The PDK used here is IHP SG13G2 with a modified .lib file: the timing, capacitance and power values were changed, while the .lef, .gds and wire RC files are unchanged. All results below are for the modified .lib, and differ from what the original PDK gives.

**src/rtl/c2_sweep_pkg.sv**
```systemverilog
// Shared types and sizes for the C2 exhaustive sweep driver.
// The C2_SWEEP_COMPARE_EN build option is consumed by c2_sweep_driver.
package c2_sweep_pkg;

  localparam int VEC_N = 16;
  localparam int IDX_W = 4;
  localparam int ERR_W = 5;

  typedef enum logic [1:0] {
    IDLE  = 2'd0,
    DRIVE = 2'd1,
    DONE  = 2'd2
  } state_t;

endpackage

```
**src/rtl/c2_sweep_timer.sv**
```systemverilog
// Loadable 4-bit down-counter that paces each select vector of the sweep.
// o_expire is high while the count sits at zero.
module c2_sweep_timer #(
  parameter int SETTLE = 1
) (
  input  logic i_clk,
  input  logic i_rst,
  input  logic i_load,
  output logic o_expire
);

  logic [3:0] r_count;

  // Saturates at zero so an idle timer stays expired until reloaded.
  always_ff @(posedge i_clk) begin
    if (i_rst) begin
      r_count <= 4'd0;
    end else if (i_load) begin
      r_count <= 4'(SETTLE);
    end else if (r_count != 4'd0) begin
      r_count <= r_count - 4'd1;
    end
  end

  assign o_expire = (r_count == 4'd0);

endmodule

```
**src/rtl/c2_sweep_driver.sv**
```systemverilog
// Exhaustive sweep of one C2 cell: steps the 16 select codes and captures out.
// Define C2_SWEEP_COMPARE_EN to build the golden compare and error counter.
module c2_sweep_driver
  import c2_sweep_pkg::*;
#(
  parameter int SETTLE = 1
) (
  input  logic             i_clk,
  input  logic             i_rst,
  input  logic             i_start,
  input  logic [3:0]       i_cfg,
  input  logic [VEC_N-1:0] i_golden,
  input  logic             i_c2_out,
  output logic             o_D00,
  output logic             o_D01,
  output logic             o_D10,
  output logic             o_D11,
  output logic             o_A0,
  output logic             o_A1,
  output logic             o_B0,
  output logic             o_B1,
  output logic             o_busy,
  output logic             o_done,
  output logic [VEC_N-1:0] o_resp,
  output logic             o_mismatch,
  output logic [ERR_W-1:0] o_err_count
);

  state_t           r_state;
  state_t           w_next;
  logic [IDX_W-1:0] r_idx;
  logic [3:0]       r_cfg;
  logic [VEC_N-1:0] r_resp;
  logic             w_expire;
  logic             w_accept;
  logic             w_sample;
  logic             w_last;
  logic             w_load;
  logic             w_drive;

  assign w_accept = (r_state == IDLE) && i_start;
  assign w_sample = (r_state == DRIVE) && w_expire;
  assign w_last   = (r_idx == IDX_W'(VEC_N - 1));
  assign w_load   = w_accept || (w_sample && !w_last);
  assign w_drive  = (r_state == DRIVE);

  c2_sweep_timer #(
    .SETTLE (SETTLE)
  ) u_timer (
    .i_clk    (i_clk),
    .i_rst    (i_rst),
    .i_load   (w_load),
    .o_expire (w_expire)
  );

  always_ff @(posedge i_clk) begin
    if (i_rst) begin
      r_state <= IDLE;
    end else begin
      r_state <= w_next;
    end
  end

  always_comb begin
    w_next = r_state;
    case (r_state)
      IDLE:    if (i_start) w_next = DRIVE;
      DRIVE:   if (w_sample && w_last) w_next = DONE;
      DONE:    w_next = IDLE;
      default: w_next = IDLE;
    endcase
  end

  // Each vector's sample lands in its own resp bit; a new start clears the word.
  always_ff @(posedge i_clk) begin
    if (i_rst) begin
      r_cfg  <= 4'd0;
      r_idx  <= '0;
      r_resp <= '0;
    end else if (w_accept) begin
      r_cfg  <= i_cfg;
      r_idx  <= '0;
      r_resp <= '0;
    end else if (w_sample) begin
      r_resp[r_idx] <= i_c2_out;
      if (!w_last) begin
        r_idx <= r_idx + 1'b1;
      end
    end
  end

`ifdef C2_SWEEP_COMPARE_EN
  logic [ERR_W-1:0] r_err;
  logic             r_mismatch;
  logic [ERR_W-1:0] w_errNext;

  assign w_errNext = r_err + ERR_W'(i_c2_out ^ i_golden[r_idx]);

  // A non-zero error count is exactly resp != golden, so mismatch follows it.
  always_ff @(posedge i_clk) begin
    if (i_rst) begin
      r_err      <= '0;
      r_mismatch <= 1'b0;
    end else if (w_accept) begin
      r_err      <= '0;
      r_mismatch <= 1'b0;
    end else if (w_sample) begin
      r_err <= w_errNext;
      if (w_last) begin
        r_mismatch <= (w_errNext != '0);
      end
    end
  end

  assign o_mismatch  = r_mismatch;
  assign o_err_count = r_err;
`else
  logic w_unused_golden;
  assign w_unused_golden = ^i_golden;
  assign o_mismatch  = 1'b0;
  assign o_err_count = '0;
`endif

  assign o_D00  = r_cfg[0];
  assign o_D01  = r_cfg[1];
  assign o_D10  = r_cfg[2];
  assign o_D11  = r_cfg[3];
  assign o_A0   = w_drive & r_idx[0];
  assign o_A1   = w_drive & r_idx[1];
  assign o_B0   = w_drive & r_idx[2];
  assign o_B1   = w_drive & r_idx[3];
  assign o_busy = w_drive;
  assign o_done = (r_state == DONE);
  assign o_resp = r_resp;

endmodule
```
**config.mk**
```make
export PLATFORM = ihp-sg13g2
export DESIGN_NAME = c2_sweep_driver
export DESIGN_NICKNAME = d
export VERILOG_FILES = /design/src/rtl/c2_sweep_pkg.sv /design/src/rtl/c2_sweep_timer.sv /design/src/rtl/c2_sweep_driver.sv
export SDC_FILE = /design/constraint.sdc
export NUM_CORES = 1
export LEC_CHECK = 0
export ABC_AREA = 1
export BUFFER_PORTS_ARGS = -buffer_cell sg13g2_buf_2
export CAP_MARGIN = 30
export CORE_AREA = 25 25 93 122
export CTS_CLUSTER_DIAMETER = 80
export DETAILED_ROUTE_END_ITERATION = 7
export DIE_AREA = 0 0 118 147
export LIB_FILES = /design/modified/sg13g2_stdcell_typ_1p20V_25C.lib
export PLACE_DENSITY = 0.83
export SKIP_CTS_REPAIR_TIMING = 1
export SKIP_LAST_GASP = 1
export SLEW_MARGIN = 20
export SYNTH_ARGS = -nofsm -noshare
export SYNTH_HDL_FRONTEND = slang
export SYNTH_SLANG_ARGS = --single-unit
```
**constraint.sdc**
```tcl
create_clock -name i_clk -period 0.85 [get_ports i_clk]
set_input_delay 0.0425 -clock i_clk [delete_from_list [all_inputs] [get_ports i_clk]]
set_output_delay 0.0425 -clock i_clk [all_outputs]
set_load 0.02 [all_outputs]
```
**ihp-sg13g2_excerpts/config.mk**
```make
# Some lines of ihp-sg13g2/config.mk
# A value set with ?= is a default, which the design's own settings replace.
export DONT_USE_CELLS += \
sg13g2_lgcp_1 \
sg13g2_sighold \
sg13g2_slgcp_1 \
sg13g2_dfrbp_2
export MIN_ROUTING_LAYER    ?= Metal2
export MAX_ROUTING_LAYER    ?= Metal5
```
**ihp-sg13g2_excerpts/tech.lef**
```lef
# Some lines of ihp-sg13g2/lef/sg13g2_tech.lef
LAYER Metal2
  TYPE ROUTING ;
  DIRECTION VERTICAL ;
  PITCH 0.48 ;
  WIDTH 0.20 ;
END Metal2
LAYER Metal3
  TYPE ROUTING ;
  DIRECTION HORIZONTAL ;
  PITCH 0.42 ;
  WIDTH 0.20 ;
END Metal3
LAYER Metal4
  TYPE ROUTING ;
  DIRECTION VERTICAL ;
  PITCH 0.48 ;
  WIDTH 0.20 ;
END Metal4
LAYER Metal5
  TYPE ROUTING ;
  DIRECTION HORIZONTAL ;
  PITCH 0.42 ;
  WIDTH 0.20 ;
END Metal5
# Some lines of ihp-sg13g2/lef/sg13g2_stdcell.lef
SITE CoreSite
  CLASS CORE ;
  SIZE 0.48 BY 3.78 ;
END CoreSite
```
**ihp-sg13g2_excerpts/setRC.tcl**
```tcl
# Some lines of ihp-sg13g2/setRC.tcl
# kohm/um and pF/um, for estimates until the routed wires are extracted.
set_layer_rc -layer Metal2 -resistance 2.53519E-03 -capacitance 1.69121E-04
set_layer_rc -layer Metal3 -resistance 1.54329E-03 -capacitance 1.82832E-04
set_layer_rc -layer Metal4 -resistance 6.31424E-04 -capacitance 1.66454E-04
set_layer_rc -layer Metal5 -resistance 6.84051E-04 -capacitance 8.57431E-05
set_wire_rc -signal -resistance 2.07259E-03 -capacitance 1.73072E-04
set_wire_rc -clock -resistance 2.48603E-03 -capacitance 1.44812E-04
```
**ihp-sg13g2_excerpts/modified/cells.lib**
```liberty
/* modified .lib (not the original values) */
/* Excerpt of the modified library that the flow read. It holds, for a selection of cell families,
   the type with the most instances after synthesis (run 1). It also covers part of the worst setup
   path after layout (run 1). Some of that path's arcs have their delay table, with only the index
   points near the path's slews and loads. Further tables are examples, with their first few index
   points only. Other cells, attributes and tables are omitted. */
/* /design/modified/sg13g2_stdcell_typ_1p20V_25C.lib (modified) */
library (sg13g2_stdcell_typ_1p20V_25C) {
  delay_model : table_lookup;
  capacitive_load_unit (1,pf);
  leakage_power_unit : "1pW";
  time_unit : "1ns";
  voltage_unit : "1V";
  nom_voltage : 1.2;
  power_lut_template (POWER_7x7ds1) {
    variable_1 : input_transition_time;
    variable_2 : total_output_net_capacitance;
  }
  lu_table_template (TIMING_DELAY_7x7ds1) {
    variable_1 : input_net_transition;
    variable_2 : total_output_net_capacitance;
  }
  power_lut_template (passive_POWER_7x1ds1) {
    variable_1 : input_transition_time;
  }
  cell (sg13g2_a21oi_1) {
    area : 9.072;
    cell_leakage_power : 108.753;
    pin (Y) {
      direction : "output";
      function : "!((A1*A2)+B1)";
      timing () {
        related_pin : "A1";
        timing_sense : negative_unate;
        timing_type : combinational;
        cell_rise (TIMING_DELAY_7x7ds1) {
          index_1 ("0.0186, 0.0966, 0.174");
          index_2 ("0.001, 0.0234");
          values ( \
            "0.0356518, 0.135814", \
            "0.0552123, 0.160483", \
            "0.0659198, 0.181224" \
          );
        }
      }
    }
    pin (A1) {
      direction : "input";
      capacitance : 0.00268239;
    }
    pin (A2) {
      direction : "input";
      capacitance : 0.00271405;
    }
    pin (B1) {
      direction : "input";
      capacitance : 0.00256168;
    }
  }
  cell (sg13g2_buf_1) {
    area : 7.2576;
    cell_leakage_power : 172.095;
    pin (X) {
      direction : "output";
      function : "A";
      timing () {
        related_pin : "A";
        timing_sense : positive_unate;
        timing_type : combinational;
        cell_fall (TIMING_DELAY_7x7ds1) {
          index_1 ("0.0186, 0.0966, 0.174");
          index_2 ("0.001, 0.0234, 0.039");
          values ( \
            "0.0447936, 0.0917073, 0.121358", \
            "0.0726591, 0.120816, 0.150522", \
            "0.0896079, 0.138944, 0.168744" \
          );
        }
      }
    }
    pin (A) {
      direction : "input";
      capacitance : 0.00205968;
    }
  }
  cell (sg13g2_dfrbpq_1) {
    area : 48.9888;
    cell_leakage_power : 495.201;
    pin (Q) {
      direction : "output";
      function : "IQ";
    }
    pin (CLK) {
      direction : "input";
      capacitance : 0.00288047;
      internal_power () {
        rise_power (passive_POWER_7x1ds1) {
          index_1 ("0.0186, 0.0966");
          values ( \
            "0.0145818, 0.0140719" \
          );
        }
      }
    }
    pin (D) {
      direction : "input";
      capacitance : 0.0014764;
    }
    pin (RESET_B) {
      direction : "input";
      capacitance : 0.00529013;
    }
    ff (IQ,IQN) {
      clear : "RESET_B'";
      clocked_on : "CLK";
      next_state : "D";
    }
  }
  cell (sg13g2_dfrbpq_2) {
    area : 50.8032;
    pin (Q) {
      direction : "output";
      function : "IQ";
      timing () {
        related_pin : "CLK";
        timing_sense : non_unate;
        timing_type : rising_edge;
        cell_fall (TIMING_DELAY_7x7ds1) {
          index_1 ("0.0186, 0.0966, 0.174");
          index_2 ("0.001, 0.0468");
          values ( \
            "0.145113, 0.199377", \
            "0.177805, 0.232006", \
            "0.199829, 0.254026" \
          );
        }
      }
    }
    pin (CLK) {
      direction : "input";
      capacitance : 0.00289022;
    }
    pin (D) {
      direction : "input";
      capacitance : 0.00148021;
    }
    pin (RESET_B) {
      direction : "input";
      capacitance : 0.00533595;
    }
    ff (IQ,IQN) {
      clear : "RESET_B'";
      clocked_on : "CLK";
      next_state : "D";
    }
  }
  cell (sg13g2_inv_1) {
    area : 5.4432;
    cell_leakage_power : 66.1534;
    pin (Y) {
      direction : "output";
      function : "!(A)";
      timing () {
        related_pin : "A";
        timing_sense : negative_unate;
        timing_type : combinational;
        cell_rise (TIMING_DELAY_7x7ds1) {
          index_1 ("0.0186, 0.0966, 0.174");
          index_2 ("0.001, 0.0234");
          values ( \
            "0.0172743, 0.0713134", \
            "0.0334601, 0.106998", \
            "0.0415458, 0.135265" \
          );
        }
      }
      internal_power () {
        related_pin : "A";
        rise_power (POWER_7x7ds1) {
          index_1 ("0.0186, 0.0966");
          index_2 ("0.001, 0.0234, 0.039");
          values ( \
            "0.00174613, 0.00224541, 0.00223854", \
            "0.00174561, 0.00196748, 0.00205564" \
          );
        }
      }
    }
    pin (A) {
      direction : "input";
      capacitance : 0.00375636;
    }
  }
  cell (sg13g2_nand2_1) {
    area : 7.2576;
    cell_leakage_power : 90.9951;
    pin (Y) {
      direction : "output";
      function : "!(A*B)";
    }
    pin (A) {
      direction : "input";
      capacitance : 0.00328996;
    }
    pin (B) {
      direction : "input";
      capacitance : 0.00339506;
    }
  }
  cell (sg13g2_nand3_1) {
    area : 9.072;
    pin (Y) {
      direction : "output";
      function : "!(A*B*C)";
      timing () {
        related_pin : "A";
        timing_sense : negative_unate;
        timing_type : combinational;
        cell_fall (TIMING_DELAY_7x7ds1) {
          index_1 ("0.0186, 0.0966");
          index_2 ("0.001, 0.0234, 0.039");
          values ( \
            "0.0421724, 0.173033, 0.262374", \
            "0.0666438, 0.208398, 0.298247" \
          );
        }
      }
    }
    pin (A) {
      direction : "input";
      capacitance : 0.00328294;
    }
    pin (B) {
      direction : "input";
      capacitance : 0.00343082;
    }
    pin (C) {
      direction : "input";
      capacitance : 0.00339625;
    }
  }
  cell (sg13g2_nor2_1) {
    area : 7.2576;
    cell_leakage_power : 67.168;
    pin (Y) {
      direction : "output";
      function : "!(A+B)";
    }
    pin (A) {
      direction : "input";
      capacitance : 0.00343597;
    }
    pin (B) {
      direction : "input";
      capacitance : 0.00329854;
    }
  }
  cell (sg13g2_nor2_2) {
    area : 10.8864;
    pin (Y) {
      direction : "output";
      function : "!(A+B)";
      timing () {
        related_pin : "A";
        timing_sense : negative_unate;
        timing_type : combinational;
        cell_rise (TIMING_DELAY_7x7ds1) {
          index_1 ("0.0186, 0.0966");
          index_2 ("0.001, 0.0234, 0.039");
          values ( \
            "0.0334854, 0.0902726, 0.128826", \
            "0.0533189, 0.116363, 0.155593" \
          );
        }
      }
    }
    pin (A) {
      direction : "input";
      capacitance : 0.00655775;
    }
    pin (B) {
      direction : "input";
      capacitance : 0.00633288;
    }
  }
  cell (sg13g2_o21ai_1) {
    area : 9.072;
    cell_leakage_power : 131.706;
    pin (Y) {
      direction : "output";
      function : "!((A1+A2)*B1)";
      timing () {
        related_pin : "A1";
        timing_sense : negative_unate;
        timing_type : combinational;
        cell_rise (TIMING_DELAY_7x7ds1) {
          index_1 ("0.0186, 0.0966");
          index_2 ("0.001, 0.0234, 0.039");
          values ( \
            "0.0421101, 0.140885, 0.20852", \
            "0.0600694, 0.1613, 0.229113" \
          );
        }
      }
      internal_power () {
        related_pin : "B1";
        rise_power (POWER_7x7ds1) {
          index_1 ("0.0186, 0.0966, 0.174");
          index_2 ("0.001, 0.0234");
          values ( \
            "0.00217494, 0.00283448", \
            "0.00197797, 0.00253137", \
            "0.0021684, 0.00234559" \
          );
        }
      }
    }
    pin (A1) {
      direction : "input";
      capacitance : 0.00313554;
    }
    pin (A2) {
      direction : "input";
      capacitance : 0.00310676;
    }
    pin (B1) {
      direction : "input";
      capacitance : 0.00298496;
    }
  }
  cell (sg13g2_tiehi) {
    area : 7.2576;
    cell_leakage_power : 81.2925;
    pin (L_HI) {
      direction : "output";
      function : "1";
    }
  }
  cell (sg13g2_xnor2_1) {
    area : 14.5152;
    cell_leakage_power : 196.715;
    pin (Y) {
      direction : "output";
      function : "!(A^B)";
      timing () {
        related_pin : "A";
        timing_sense : non_unate;
        timing_type : combinational;
        cell_rise (TIMING_DELAY_7x7ds1) {
          index_1 ("0.0186, 0.0966, 0.174");
          index_2 ("0.001, 0.0234, 0.039");
          values ( \
            "0.055484, 0.190143, 0.281874", \
            "0.0835766, 0.222955, 0.315057", \
            "0.101028, 0.251294, 0.344192" \
          );
        }
      }
    }
    pin (A) {
      direction : "input";
      capacitance : 0.00635262;
    }
    pin (B) {
      direction : "input";
      capacitance : 0.00574979;
    }
  }
}
```
# results with the modified .lib
=== After elaboration in Yosys (flattened, before gate mapping) ===
Index checks and enable logic that the tools add are counted.

* Bits in registers: 30
* Output and inout port bits: 32
* Word-level logic and storage cells: 43

* Add/subtract/negate cells: 2
* Order comparisons: 2
* Eq/ne operators: 5
* Muxes and demuxes: 8
* Bitwise gates (word level): 5
* Reductions and logical operators: 15

{| class="wikitable"
|+ Operators by type and width
! kind !! number
|-
| bitwise mux 16 bit || 1
|-
| logical AND 1 bit || 5
|-
| less-than comparator 4 x 5 -> 1 bit (second input constant) || 1
|-
| adder 4 x 1 -> 4 bit (second input constant) || 1
|-
| bitwise AND 1 bit || 4
|-
| demux 1 bit (select 4 bit) || 1
|-
| == test 4 bit (second input constant) || 1
|-
| greater-or-equal comparator 4 x 1 -> 1 bit (second input constant) || 1
|-
| zero test 4 bit || 1
|-
| 2-to-1 mux 2 bit || 2
|-
| one-hot mux 2 bit (2 select lines) || 1
|-
| AND reduction 2 bit || 2
|-
| nonzero test 4 bit || 1
|-
| OR reduction 2 bit || 2
|-
| subtractor 4 x 1 -> 4 bit (second input constant) || 1
|-
| 2-to-1 mux 1 bit || 3
|-
| == test 2 x 1 -> 1 bit (second input constant) || 1
|-
| == test 2 bit (second input constant) || 1
|-
| zero test 2 bit || 1
|-
| inequality test 2 x 1 -> 1 bit (second input constant) || 1
|-
| inequality test 2 bit (second input constant) || 1
|-
| nonzero test 2 bit || 1
|-
| zero test 1 bit || 1
|-
| logical OR 1 bit || 1
|-
| inverter 1 bit || 1
|}

=== Longest topological paths before layout ===
Gate-level depths: netlist (run 1).

* Word-level depth: 5
* Mapped depth: 9
* Gate-level depth less buffers: 9

=== By module ===
From an unflattened synthesis (run 1), not the netlist that was laid out.

* Cell total of the unflattened synthesis: 187
* Area, all modules: 2814.1 µm²

{| class="wikitable"
|+ Modules (own cells, without submodules)
! module !! instances !! cells each !! area each (µm²) !! seq. area each (µm²)
|-
| c2_sweep_driver || 1 || 164 || 2447.6 || 1273.7
|-
| c2_sweep_timer || 1 || 23 || 366.5 || 196.0
|}

=== Worst setup path before layout (run 1) ===
OpenSTA, ideal clock, no wires.

* Path kind: register to register
* Start: register u_timer.r_count[1]
* End: register r_resp[0], in the netlist o_resp[0]
* Arrival time: 0.770 ns
* Slack: -0.023 ns
* Stages on the path, launching flop included: 8
* Period minus slack after synthesis: 0.873 ns
* Cells stage by stage: dfrbpq_1 nor2_2 nand3_1 nor3_2 buf_8 nand2_2 o21ai_1 nor2b_1

* Cells in the longest elaborated chain, start to end: 2

{| class="wikitable"
|+ RTL lines
! element !! line !! source
|-
| from (decl) || c2_sweep_timer.sv:12 || <nowiki>logic [3:0] r_count;</nowiki>
|-
| from (signal assigned) || c2_sweep_timer.sv:19 || <nowiki>r_count <= 4'(SETTLE);</nowiki>
|-
| from (signal assigned) || c2_sweep_timer.sv:21 || <nowiki>r_count <= r_count - 4'd1;</nowiki>
|-
| zero test 4 bit || c2_sweep_timer.sv:25 || <nowiki>assign o_expire = (r_count == 4'd0);</nowiki>
|-
| logical AND 1 bit || c2_sweep_driver.sv:42 || <nowiki>assign w_sample = (r_state == DRIVE) && w_expire;</nowiki>
|-
| to (signal, indexed assignment) || c2_sweep_driver.sv:85 || <nowiki>r_resp[r_idx] <= i_c2_out;</nowiki>
|-
| to (decl) || c2_sweep_driver.sv:33 || <nowiki>logic [VEC_N-1:0] r_resp;</nowiki>
|}

No other way between the ends.
A chain may end at the register's enable or synchronous reset.

=== Worst setup path in the final report (run 1) ===
* Start: register u_timer.r_count[0]
* End: register r_resp[6], in the netlist o_resp[6]

Same word-level chain as after synthesis.

=== Cells and area after synthesis (run 1), for the excerpt's cell types ===
{| class="wikitable"
|+ Instances and area
! cell !! number !! total area (µm²)
|-
| inv_1 || 36 || 196.0
|-
| dfrbpq_1 || 30 || 1469.7
|-
| o21ai_1 || 29 || 263.1
|-
| a21oi_1 || 19 || 172.4
|-
| nor2_1 || 18 || 130.6
|-
| nand2_1 || 14 || 101.6
|-
| nand3_1 || 11 || 99.8
|-
| buf_1 || 9 || 65.3
|-
| nor2_2 || 3 || 32.7
|-
| xnor2_1 || 1 || 14.5
|-
| tiehi || 1 || 7.3
|-
| types not in the excerpt (10) || 24 || 281.2
|-
| total || 195 || 2834.1
|}

=== Worst setup path after layout (run 1), arc by arc ===
With extracted wires. A load is pins plus wire; the timer also models wire resistance, so a delay can differ from the table's value at that load.

* Path kind: register to register
* Clock arrival at the launching flip-flop: 0.1776 ns

{| class="wikitable"
|+ Arcs
! cell !! arc !! edges !! wire delay to the input (ns) !! input slew (ns) !! load (pF) !! cell delay (ns) !! arrival at the output (ns)
|-
| dfrbpq_2 || CLK -> Q || rise -> fall || 0.0000 || 0.0321 || 0.0103 || 0.1617 || 0.3393
|-
| nor2_2 || A -> Y || fall -> rise || 0.0001 || 0.0256 || 0.0125 || 0.0647 || 0.4042
|-
| nand3_1 || B -> Y || rise -> fall || 0.0002 || 0.0577 || 0.0080 || 0.1056 || 0.5100
|-
| buf_1 || A -> X || fall -> fall || 0.0001 || 0.0860 || 0.0109 || 0.0900 || 0.6000
|-
| nor3_2 || B -> Y || fall -> rise || 0.0002 || 0.0372 || 0.0197 || 0.1313 || 0.7315
|-
| buf_8 || A -> X || rise -> rise || 0.0002 || 0.1306 || 0.0343 || 0.1001 || 0.8318
|-
| buf_2 || A -> X || rise -> rise || 0.0003 || 0.0293 || 0.0098 || 0.0635 || 0.8956
|-
| nand3_1 || A -> Y || rise -> fall || 0.0001 || 0.0266 || 0.0038 || 0.0610 || 0.9567
|-
| o21ai_1 || A1 -> Y || fall -> rise || 0.0000 || 0.0650 || 0.0045 || 0.0683 || 1.0250
|-
| nor2b_1 || A -> Y || rise -> fall || 0.0000 || 0.0515 || 0.0018 || 0.0282 || 1.0532
|}

* Arrival time: 1.0532 ns
* Required time: 0.9292 ns
* Slack: -0.1240 ns

# results with the modified .lib
==> summary.md, run 1 <==
| Metric | Value |
|---|---|
| Synth Warn # | `1` |
| Endpoint type of the worst setup path | `flip-flop` |
| Num tapcells | `0` |
| Crit path launch type | `flip-flop` |
| Switching share of power | `15.57%` |
| Number of max-fanout violations in the final report | `0` |
| Ratio of cells with drive above 1 in the final layout | `28.39%` |
| Synthesis-to-layout area growth | `40.53%` |
| Residual DRC | `0` |
| Pre-CTS setup slack | `-0.05082 ns` |
| Max-slew violations | `0` |
| Commonest non-fill, non-tap cell in the layout | `buf_2` |
| Hold Path Depth | `3` |
| Bufs on Longest Clock Path | `2` |
| Status | `finished, violations left` |
| Drt pass-1 iters | `4` |
| PD cells | `984.0 nW/um^2` |
| Row Count | `25` |
| Initial Util | `44.63%` |
| Worst-case reg-to-reg path depth | `9` |
| Pint | `3308 uW` |
| DR iter-0 viols | `115` |
| Tcrit/Tclk final | `114.6%` |
| Clock-pin slew on the worst setup and hold paths | `0.03 ns` |
| Gr ovfl total | `0` |
| I/O Buffers | `33` |
| Max_slew headroom | `89.54%` |
| Leak pwr | `0.2280 uW` |
| Die Area | `17350 um^2` |
| Die W | `118 um` |
| Final antenna-violating net count | `0` |
| Sequential fraction of the synthesis area | `51.86%` |
| Worst Tran Pin Value | `0.2623 ns` |
| Largest net degree at the start of global routing | `9` |
| Switching pwr | `610.2 uW` |
| Max Fclk | `1027 MHz` |
| Largest area contributor in the netlist | `dfrbpq_1` |
| Total CTS buffers | `9` |
| Most frequent cells in the layout | `buf_2 (42), buf_1 (41), inv_1 (34)` |
| Post-synth top area share | `51.86%` |
| Post-layout power | `3919 uW` |
| Worst min path class | `input pin to flip-flop` |
| Core Area | `6350 um^2` |
| Wire length of the first global-routing pass | `8632 um` |
| Final setup violation count | `21` |
| Final clock skew | `0.004645 ns` |
| Fillers | `335` |
| Via count | `1493` |
| Routed len/inst | `18.67 um` |
| Register share of total power | `66.7%` |
| Final wirelength | `5919 um` |
| Synthesized instance count | `195` |
| Final Hold Fails | `0` |
| Worst VDD drop | `6622 uV` |
| Mean Syn Cell Area | `14.53 um^2` |
| RSZ-0062 raised after global routing | `true` |
| Critical path peak fanout | `7` |
| Synth top area cells | `dfrbpq_1 (52%), o21ai_1 (9.3%), inv_1 (6.9%)` |
| Critical path type | `flip-flop to flip-flop` |
| Diode count | `0` |
| Hpwl dp | `4478 um` |
| Part of the power in the clock network | `22.3%` |
| R2R Setup Slk | `-0.12 ns` |
| Post-synth design cell area | `2834 um^2` |
| Synth cell types | `21` |
| Fin worst setup slack | `-0.1240 ns` |
| Critical Path RT | `0.93 ns` |
| Logic gate share of total power | `11.0%` |
| Seq cells post-synth | `30` |
| Total track usage | `4.643%` |
| Avg Vias per Cell | `4.710` |
| Die H | `147 um` |
| Failing checks | `negative setup slack` |
| Final hold slack | `0.01238 ns` |
| Initial antenna violation count | `0` |
| Max-cap violation count | `0` |
| Data arrival, critical path | `1.05 ns` |
| CTS root buffer | `buf_4` |
| H-Tree Depth | `3` |
| GP Congestion | `0.4986` |
| CTS tree | `built` |
| Clk Latency, worst-skew pair | `0.18 ns` |
| CTS Sinks | `30` |
| Setup TNS | `-1.580 ns` |
| Final Critical Period | `0.9740 ns` |
| Io pins | `56` |
| Number of global-route vias before repair | `1362` |
| Nets | `337` |
-- stage by stage --
| step | instance area [um^2] | util (%) | std cells |
|---|---|---|---|
| CTS | 3721 | 58.60 | 298 |
| global route | 3983 | 62.71 | 317 |
| floorplan | 3092 | - | 229 |
| finish | 3983 | 62.71 | 317 |
| detailed placement | 3533 | 55.63 | 283 |
| global placement | 3533 | 55.63 | 283 |
-- worst max-delay path, stage by stage (launching register included) --
cell	delay, ns
dfrbpq_2	0.16
nor2_2	0.06
nand3_1	0.11
buf_1	0.09
nor3_2	0.13
buf_8	0.10
buf_2	0.06
nand3_1	0.06
o21ai_1	0.07
nor2b_1	0.03
-- cell type report --
| cell class | count | area [um^2] | area share (%) |
|---|---|---|---|
| clock buffer | 15 | 188.7 | 4.738 |
| inverter | 39 | 221.4 | 5.558 |
| multi-input combinational | 111 | 1058 | 26.56 |
| sequential | 30 | 1477 | 37.08 |
| tie | 36 | 261.3 | 6.560 |
| timing repair buffer | 86 | 776.6 | 19.50 |
-- flip-flops by register name, summed over array words and instances (netlist names) --
register	cells
o_resp	16
r_idx	4
r_cfg	4
u_timer.r_count	4
r_state	2
-- final timing paths --
| check | from | end |
|---|---|---|
| worst min register to register | r_cfg[3] | r_cfg[3] |
| worst max register to register | u_timer.r_count[0] | o_resp[6] |
| worst max-delay path | u_timer.r_count[0] | o_resp[6] |
| worst min-delay path | i_cfg[3] | r_cfg[3] |
-- per-layer routing --
metal / share of wire (%) / vias to the layer above / global-route usage (%) / wire length (um)
Metal5: 0 / - / 0 / 0
Metal4: 3.8 / 0 / 0 / 223
Metal3: 33 / 40 / 5.721 / 1959
Metal2: 63 / 616 / 13.86 / 3736
Metal1: - / 837 / - / -
-- power groups by stage --
stage / Combinational [uW] / Clock (uW) / Sequential, uW
finish: 431 / 872 / 2620
floorplan: 220 / 0 / 2650
detailed placement: 344 / 0 / 2640
global route: 477 / 969 / 2620
global placement: 333 / 0 / 2640
CTS: 346 / 904 / 2610
-- synth_stat cells --
library cell and number:
a21oi_1 19, buf_1 9, buf_4 1, buf_8 3, dfrbpq_1 30, inv_1 36
inv_2 3, nand2_1 14, nand2_2 1, nand2b_1 1, nand3_1 11, nor2_1 18
nor2_2 3, nor2b_1 7, nor3_1 4, nor3_2 2, o21ai_1 29, tiehi 1
tielo 1, xnor2_1 1, xor2_1 1
-- kinds of logic after synthesis --
group           after synthesis  synth area share (%)
compound gates               48                 15.36
other cells                   2                0.5122
simple gates                 61                 18.25
flops                        30                 51.86
buf+inv                      52                 13.00
xor+xnor                      2                 1.024
(Power assumes the default switching activity.)
==> run 2, diff against run 1 <==
--- a/config.mk
+++ b/config.mk
@@ -6,7 +6,8 @@
 export NUM_CORES = 1
 export LEC_CHECK = 0
 export ABC_AREA = 1
-export BUFFER_PORTS_ARGS = -buffer_cell sg13g2_buf_2
+export ABC_CLOCK_PERIOD_IN_PS = 850
+export BUFFER_PORTS_ARGS = -buffer_cell sg13g2_buf_1
 export CAP_MARGIN = 30
 export CORE_AREA = 25 25 93 122
 export CTS_CLUSTER_DIAMETER = 80
@@ -14,6 +15,7 @@
 export DIE_AREA = 0 0 118 147
 export LIB_FILES = /design/modified/sg13g2_stdcell_typ_1p20V_25C.lib
 export PLACE_DENSITY = 0.83
+export SETUP_SLACK_MARGIN = 0.15
 export SKIP_CTS_REPAIR_TIMING = 1
 export SKIP_LAST_GASP = 1
 export SLEW_MARGIN = 20
# results with the modified .lib
==> run 2 against run 1 <==
The flow still finishes with violations (negative setup slack). First-iteration DRC count decreased by 23%. Register-to-register slack improved by 0.06 ns. Sequential cell count unchanged. Sequential share of layout area increased by 0.97 points. Utilization decreased by 1.6 points. Fmax increased by 6.6%. Clock-buffer cell count decreased by 1. Critical path type unchanged. Highest routed layer unchanged.
==> summary.md, run 2 (same netlist as run 1, synthesis figures left out) <==
| Metric | Value |
|---|---|
| Endpoint type of the worst setup path | `flip-flop` |
| Final antenna-violating net count | `0 (unchanged)` |
| Critical Path RT | `0.93 ns (about the same)` |
| Clock-pin slew on the worst setup and hold paths | `0.03 ns (about the same)` |
| Final wirelength | `5986 um (+1.1%)` |
| Slowest Stage Delay on Critical Path | `0.16 ns (about the same)` |
| Drt pass-1 iters | `4 (unchanged)` |
| Max_slew headroom | `91.22% (+1.7 points)` |
| Hpwl dp | `4490 um (+0.25%)` |
| Critical path type | `flip-flop to flip-flop` |
| Max Fclk | `1094 MHz (+6.6%)` |
| Total track usage | `4.702% (+0.059 points)` |
| Via count | `1501 (+0.54%)` |
| Data arrival, critical path | `0.99 ns (-0.06 ns)` |
| Crit path launch type | `flip-flop` |
| Routed len/inst | `19.63 um (+5.1%)` |
| RSZ-0062 raised after global routing | `true` |
| Number of max-fanout violations in the final report | `0 (unchanged)` |
| Most frequent cells in the layout | `buf_1 (60), inv_1 (31), tiehi (30)` |
| Commonest non-fill, non-tap cell in the layout | `buf_1` |
| Failing checks | `negative setup slack` |
| Row Count | `25 (unchanged)` |
| Critical path buffer and inverter count | `3 (unchanged)` |
| Total CTS buffers | `9 (unchanged)` |
| Largest net degree at the start of global routing | `9 (unchanged)` |
| CTS tree | `built` |
| Metal3 wire length | `2063 um (+5.3%)` |
| CP top delay family | `simple AND/OR/NAND/NOR gates` |
| Max reg flops | `16 (unchanged)` |
| Pre-CTS setup slack | `-0.06499 ns (-0.01417 ns)` |
| Fin worst setup slack | `-0.06411 ns (+0.05991 ns)` |
| Max-cap violation count | `0 (unchanged)` |
| Setup TNS | `-0.6135 ns (+0.9661 ns)` |
| Initial Util | `44.63% (unchanged)` |
| GP Congestion | `0.5034 (+0.96%)` |
| Worst Tran Pin Value | `0.2203 ns (-0.04199 ns)` |
| Ratio of cells with drive above 1 in the final layout | `21.31% (-7.1 points)` |
| Bufs on Longest Clock Path | `2 (unchanged)` |
| Initial antenna violation count | `0 (unchanged)` |
| Nets | `326 (-3.3%)` |
| PD cells | `1004 nW/um^2 (+2.0%)` |
| Gr ovfl total | `0 (unchanged)` |
| H-Tree Depth | `3 (unchanged)` |
| Status | `finished, violations left` |
| CP dominant cell by count | `nor2_2` |
| Metal2 WL | `3666 um (-1.9%)` |
| Number of global-route vias before repair | `1394 (+2.3%)` |
| Final Hold Fails | `0 (unchanged)` |
| Leak pwr | `0.2262 uW (-0.80%)` |
| Final setup violation count | `18 (-14%)` |
| Avg Vias per Cell | `4.921 (+4.5%)` |
| Multi-input gate area | `1070 um^2 (+1.2%)` |
| Residual DRC | `0 (unchanged)` |
| CTS root buffer | `buf_4` |
| Num tapcells | `0 (unchanged)` |
| DR iter-0 viols | `88 (-23%)` |
| Fillers | `368 (+9.9%)` |
| Critical path peak fanout | `3 (-4)` |
| Worst min path class | `input pin to flip-flop` |
| Die H | `147 um (unchanged)` |
| CTS Sinks | `30 (unchanged)` |
| Worst VDD drop | `16400 uV (+150%)` |
| Max-slew violations | `0 (unchanged)` |
| Clk Latency, worst-skew pair | `0.18 ns (about the same)` |
| Die Area | `17350 um^2 (unchanged)` |
| CP max-delay cell | `dfrbpq_2` |
| Synthesis-to-layout area growth | `36.94%` |
| Wire length on Metal4 | `257 um (+15%)` |
| Final clock skew | `0.002581 ns (-0.002064 ns)` |
| I/O Buffers | `33 (unchanged)` |
| Wire length of the first global-routing pass | `8611 um (-0.24%)` |
| Core Area | `6350 um^2 (unchanged)` |
| Io pins | `56 (unchanged)` |
| Register area | `1477 um^2 (unchanged)` |
| Die W | `118 um (unchanged)` |
| Tcrit/Tclk final | `107.5% (-7.0 points)` |
| Final Critical Period | `0.9141 ns (-0.05991 ns)` |
| CP cell instances | `nor2_2 > buf_1 > buf_2 > nand2_2 > nor2_2 > nand3_1 > nor2_2 > inv_2 > a21oi_2 > nor2_1` |
| Diode count | `0 (unchanged)` |
[run 2: cell types whose count changed in the layout (fill, tap and decap cells not counted), sizes merged]
cell / delta
buf: -10
dlygate4sd3: -2
[run 2: area by class of cell]
class	count	share of cell area [%]
inverters	39	5.844
tie cells	36	6.732
flip-flops and latches	30	38.06
clock buffers	14	4.675
repair buffers	75	17.11
multi-input cells	111	27.58
[run 2: stage by stage]
step	area, um^2	total power, uW	hold WS (ns)	cells	util (%)
after floorplan	3115	2878	0.08590	229	-
after global placement	3464	2965	0.1854	282	54.54
after detailed placement	3464	2981	0.1882	282	54.54
after CTS	3645	3849	-0.003932	296	57.40
after global routing	3881	4033	0.0002716	305	61.11
final	3881	3897	0.01168	305	61.11
[run 2: per-layer routing]
metal   track usage [%]  vias to the layer above  part of all wire, %
Metal1                -                      816                    -
Metal2            13.48                      631                   61
Metal3            6.175                       54                   34
Metal5                0                        -                    0
Metal4          0.05413                        0                  4.3
[run 2: worst paths after layout]
path | start | endpoint | slack [ns] | cells past startpoint
setup / recovery | u_timer.r_count[1] | r_state[0] | -0.06 | 10
hold / removal | i_cfg[2] | r_cfg[2] | 0.01 | 3
setup reg to reg | u_timer.r_count[1] | r_state[0] | -0.06 | 10
hold reg to reg | r_cfg[3] | r_cfg[3] | 0.24 | 2
[run 2: power breakdown]
group / total, uW / switching, uW / internal (uW)
combinational: 417 / 251 / 166
sequential: 2620 / 17.0 / 2600
clock: 862 / 350 / 511
[run 2: worst reg2reg max path, delay by kind of cell, from the launching register on]
kind | cells | stage delay (ns)
and+or+nand+nor | 6 | 0.42
buffers and inverters | 3 | 0.18
DFF | 1 | 0.16
AOI/OAI and AO/OA | 1 | 0.04
==> run 3, diff against run 2 <==
--- a/config.mk
+++ b/config.mk
@@ -5,7 +5,6 @@
 export SDC_FILE = /design/constraint.sdc
 export NUM_CORES = 1
 export LEC_CHECK = 0
-export ABC_AREA = 1
 export ABC_CLOCK_PERIOD_IN_PS = 850
 export BUFFER_PORTS_ARGS = -buffer_cell sg13g2_buf_1
 export CAP_MARGIN = 30
@@ -14,7 +13,7 @@
 export DETAILED_ROUTE_END_ITERATION = 7
 export DIE_AREA = 0 0 118 147
 export LIB_FILES = /design/modified/sg13g2_stdcell_typ_1p20V_25C.lib
-export PLACE_DENSITY = 0.83
+export PLACE_DENSITY = 0.84
 export SETUP_SLACK_MARGIN = 0.15
 export SKIP_CTS_REPAIR_TIMING = 1
 export SKIP_LAST_GASP = 1
# results with the modified .lib
==> run 3 against run 2 <==
The run still ends with negative setup slack unresolved. Synthesized cell count down 15%. Critical path depth is 5 lower. First-iteration DRC count shrank 38%. Fmax is 0.56% lower. Die area stayed put. Area after synthesis up 2.2%. Register-to-register slack is essentially flat. Sequential power shrank 2%. Clock power is 2% higher. Combinational power fell by 31%. Clock-buffer cell count rose by 2. Hold slack gained 0.021 ns. Critical endpoint is now o_resp[2]. Highest routed layer unchanged.
==> summary.md, run 3 <==
| Metric | Value |
|---|---|
| Seq cells post-synth | `30 (unchanged)` |
| Wire length on Metal4 | `118 um (-54%)` |
| Avg Vias per Cell | `4.879 (-0.86%)` |
| Failing checks | `negative setup slack` |
| Clk Latency, worst-skew pair | `0.18 ns (about the same)` |
| Worst min path class | `input pin to flip-flop` |
| Synthesis-to-layout area growth | `38.22%` |
| RSZ-0062 raised after global routing | `true` |
| Total CTS buffers | `9 (unchanged)` |
| Final Critical Period | `0.9192 ns (+0.005114 ns)` |
| Row Count | `25 (unchanged)` |
| Synth Warn # | `1 (unchanged)` |
| Worst VDD drop | `5791 uV (-65%)` |
| Ys flop type | `dfrbpq_1` |
| Gr ovfl total | `0 (unchanged)` |
| Number of max-fanout violations in the final report | `0 (unchanged)` |
| CTS Sinks | `30 (unchanged)` |
| Status | `finished, violations left` |
| Final antenna-violating net count | `0 (unchanged)` |
| Post-synth design cell area | `2896 um^2 (+2.2%)` |
| Max reg flops | `16 (unchanged)` |
| Fillers | `332 (-9.8%)` |
| Sequential fraction of the synthesis area | `50.75% (-1.1 points)` |
| Placed cell area | `3475 um^2 (+0.31%)` |
| Fin worst setup slack | `-0.06923 ns (-0.005114 ns)` |
| Initial Util | `45.60% (+0.97 points)` |
| Mean Syn Cell Area | `17.55 um^2 (+21%)` |
| Clock-pin slew on the worst setup and hold paths | `0.03 ns (about the same)` |
| DR iter-0 viols | `55 (-38%)` |
| Diode count | `0 (unchanged)` |
| GP Congestion | `0.5315 (+5.6%)` |
| Top-count cell post-synth | `dfrbpq_1` |
| Max-cap violation count | `0 (unchanged)` |
| Critical Path RT | `0.93 ns (about the same)` |
| Most frequent cells after synthesis | `dfrbpq_1 (30), and2_1 (21), nand4_1 (15), mux2_1 (14), a21oi_1 (13)` |
| Core Area | `6350 um^2 (unchanged)` |
| Number of global-route vias before repair | `1287 (-7.7%)` |
| Worst-case reg-to-reg path depth | `5 (-5)` |
| Die H | `147 um (unchanged)` |
| Post-synth top area share | `50.75% (-1.1 points)` |
| Final Hold Fails | `0 (unchanged)` |
| Final clock skew | `0.005107 ns (+0.002526 ns)` |
| Metal2 WL | `3497 um (-4.6%)` |
| Synthesized instance count | `165 (-15%)` |
| CTS root buffer | `buf_4` |
| Residual DRC | `0 (unchanged)` |
| Hold Path Depth | `2 (-1)` |
| Crit path launch type | `flip-flop` |
| Synth cell types | `24 (+14%)` |
| Critical path peak fanout | `6 (+3)` |
| Die Area | `17350 um^2 (unchanged)` |
| Hpwl dp | `4319 um (-3.8%)` |
| Nets | `300 (-8.0%)` |
| Most frequent cells in the layout | `buf_1 (67), tiehi (30), dfrbpq_1 (28)` |
| Commonest non-fill, non-tap cell in the layout | `buf_1` |
| Final setup violation count | `21 (+3)` |
| Via count | `1371 (-8.7%)` |
| CTS tree | `built` |
| Pre-CTS setup slack | `-0.07770 ns (-0.01271 ns)` |
| Ratio of cells with drive above 1 in the final layout | `18.15% (-3.2 points)` |
| Synth top area cells | `dfrbpq_1 (51%), mux2_1 (8.8%), and2_1 (6.6%)` |
| Drt pass-1 iters | `4 (unchanged)` |
| Tcrit/Tclk final | `108.1% (+0.60 points)` |
| Max-slew violations | `0 (unchanged)` |
| Wire length of the first global-routing pass | `8179 um (-5.0%)` |
| Worst Tran Pin Value | `0.1735 ns (-0.04675 ns)` |
| Num tapcells | `0 (unchanged)` |
| Largest area contributor in the netlist | `dfrbpq_1` |
| Die W | `118 um (unchanged)` |
| Metal3 wire length | `2050 um (-0.63%)` |
| Max_slew headroom | `93.08% (+1.9 points)` |
| Io pins | `56 (unchanged)` |
| Final wirelength | `5667 um (-5.3%)` |
| I/O Buffers | `33 (unchanged)` |
| Critical path type | `flip-flop to flip-flop` |
| Final Instance Area | `4003 um^2 (+3.1%)` |
| Endpoint type of the worst setup path | `flip-flop` |
| Initial antenna violation count | `0 (unchanged)` |
| Routed len/inst | `20.17 um (+2.8%)` |
| Bufs on Longest Clock Path | `2 (unchanged)` |
| PD cells | `934.9 nW/um^2 (-6.9%)` |
| Leak pwr | `0.2288 uW (+1.2%)` |
| Data arrival, critical path | `1.00 ns (about the same)` |
| H-Tree Depth | `3 (unchanged)` |
| Total track usage | `4.537% (-0.16 points)` |
| Largest net degree at the start of global routing | `9 (unchanged)` |
| Max Fclk | `1088 MHz (-0.56%)` |
| Setup TNS | `-0.7089 ns (-0.09545 ns)` |
[run 3: changes by cell type in the layout (fill, tap and decap cells not counted), moves of 7 or more]
cell	change
nand4_1	+15
inv_2	-8
o21ai_1	-27
buf_1	+7
nor2_2	-8
a21oi_1	-10
mux2_1	+14
inv_1	-26
and2_1	+21
[run 3: cell type report]
| class | count | area, um^2 | area share [%] |
|---|---|---|---|
| flip-flops and latches | 30 | 1473 | 36.81 |
| multi-input cells | 110 | 1230 | 30.73 |
| repair buffers | 84 | 814.7 | 20.35 |
| tie cells | 36 | 261.3 | 6.528 |
| clock buffers | 16 | 196.0 | 4.896 |
| inverters | 5 | 27.22 | 0.6800 |
[run 3: critical path: stages (launching register included)]
cell      delay [ns]
dfrbpq_2        0.16
nor4_2          0.17
buf_2           0.12
nand4_1         0.13
mux2_1          0.16
and2_1          0.07
[run 3: path summary, 6_finish.rpt]
check             slack [ns]    endpoint               start
hold reg to reg         0.25    r_cfg[1]            r_cfg[1]
setup reg to reg       -0.07   o_resp[2]  u_timer.r_count[0]
setup / recovery       -0.07   o_resp[2]  u_timer.r_count[0]
hold / removal          0.03  r_state[0]               i_rst
[run 3: cell families after synthesis]
family,synth area share (%)
buffers and inverters,9.085
and+or+nand+nor,24.81
other,0.5013
xor gates and xnor gates,0.5013
muxes,8.772
AOI/OAI and AO/OA,5.576
DFF,50.75
[run 3: routing by layer]
metal   part of all wire [%]  global-route usage, %  vias to the layer above
Metal5                     0                      0                        -
Metal3                    36                  6.216                       24
Metal1                     -                      -                      772
Metal4                   2.1                      0                        0
Metal2                    62                  12.72                      575
[run 3: report_power, final]
group	switching, uW	internal, uW	total, uW
Sequential	8.65	2560	2570
Clock	345	537	882
Combinational	158	132	289
Total	511	3230	3740
[run 3: stage by stage]
| stage | total power, uW | util, % | hold slack (ns) | cells |
|---|---|---|---|---|
| floorplan | 2758 | - | 0.1285 | 199 |
| global placement | 2803 | 54.71 | 0.1815 | 251 |
| detailed placement | 2807 | 54.71 | 0.1841 | 251 |
| CTS | 3686 | 57.80 | -0.01278 | 267 |
| global route | 3864 | 63.03 | 0.01753 | 281 |
| finish | 3742 | 63.03 | 0.03232 | 281 |
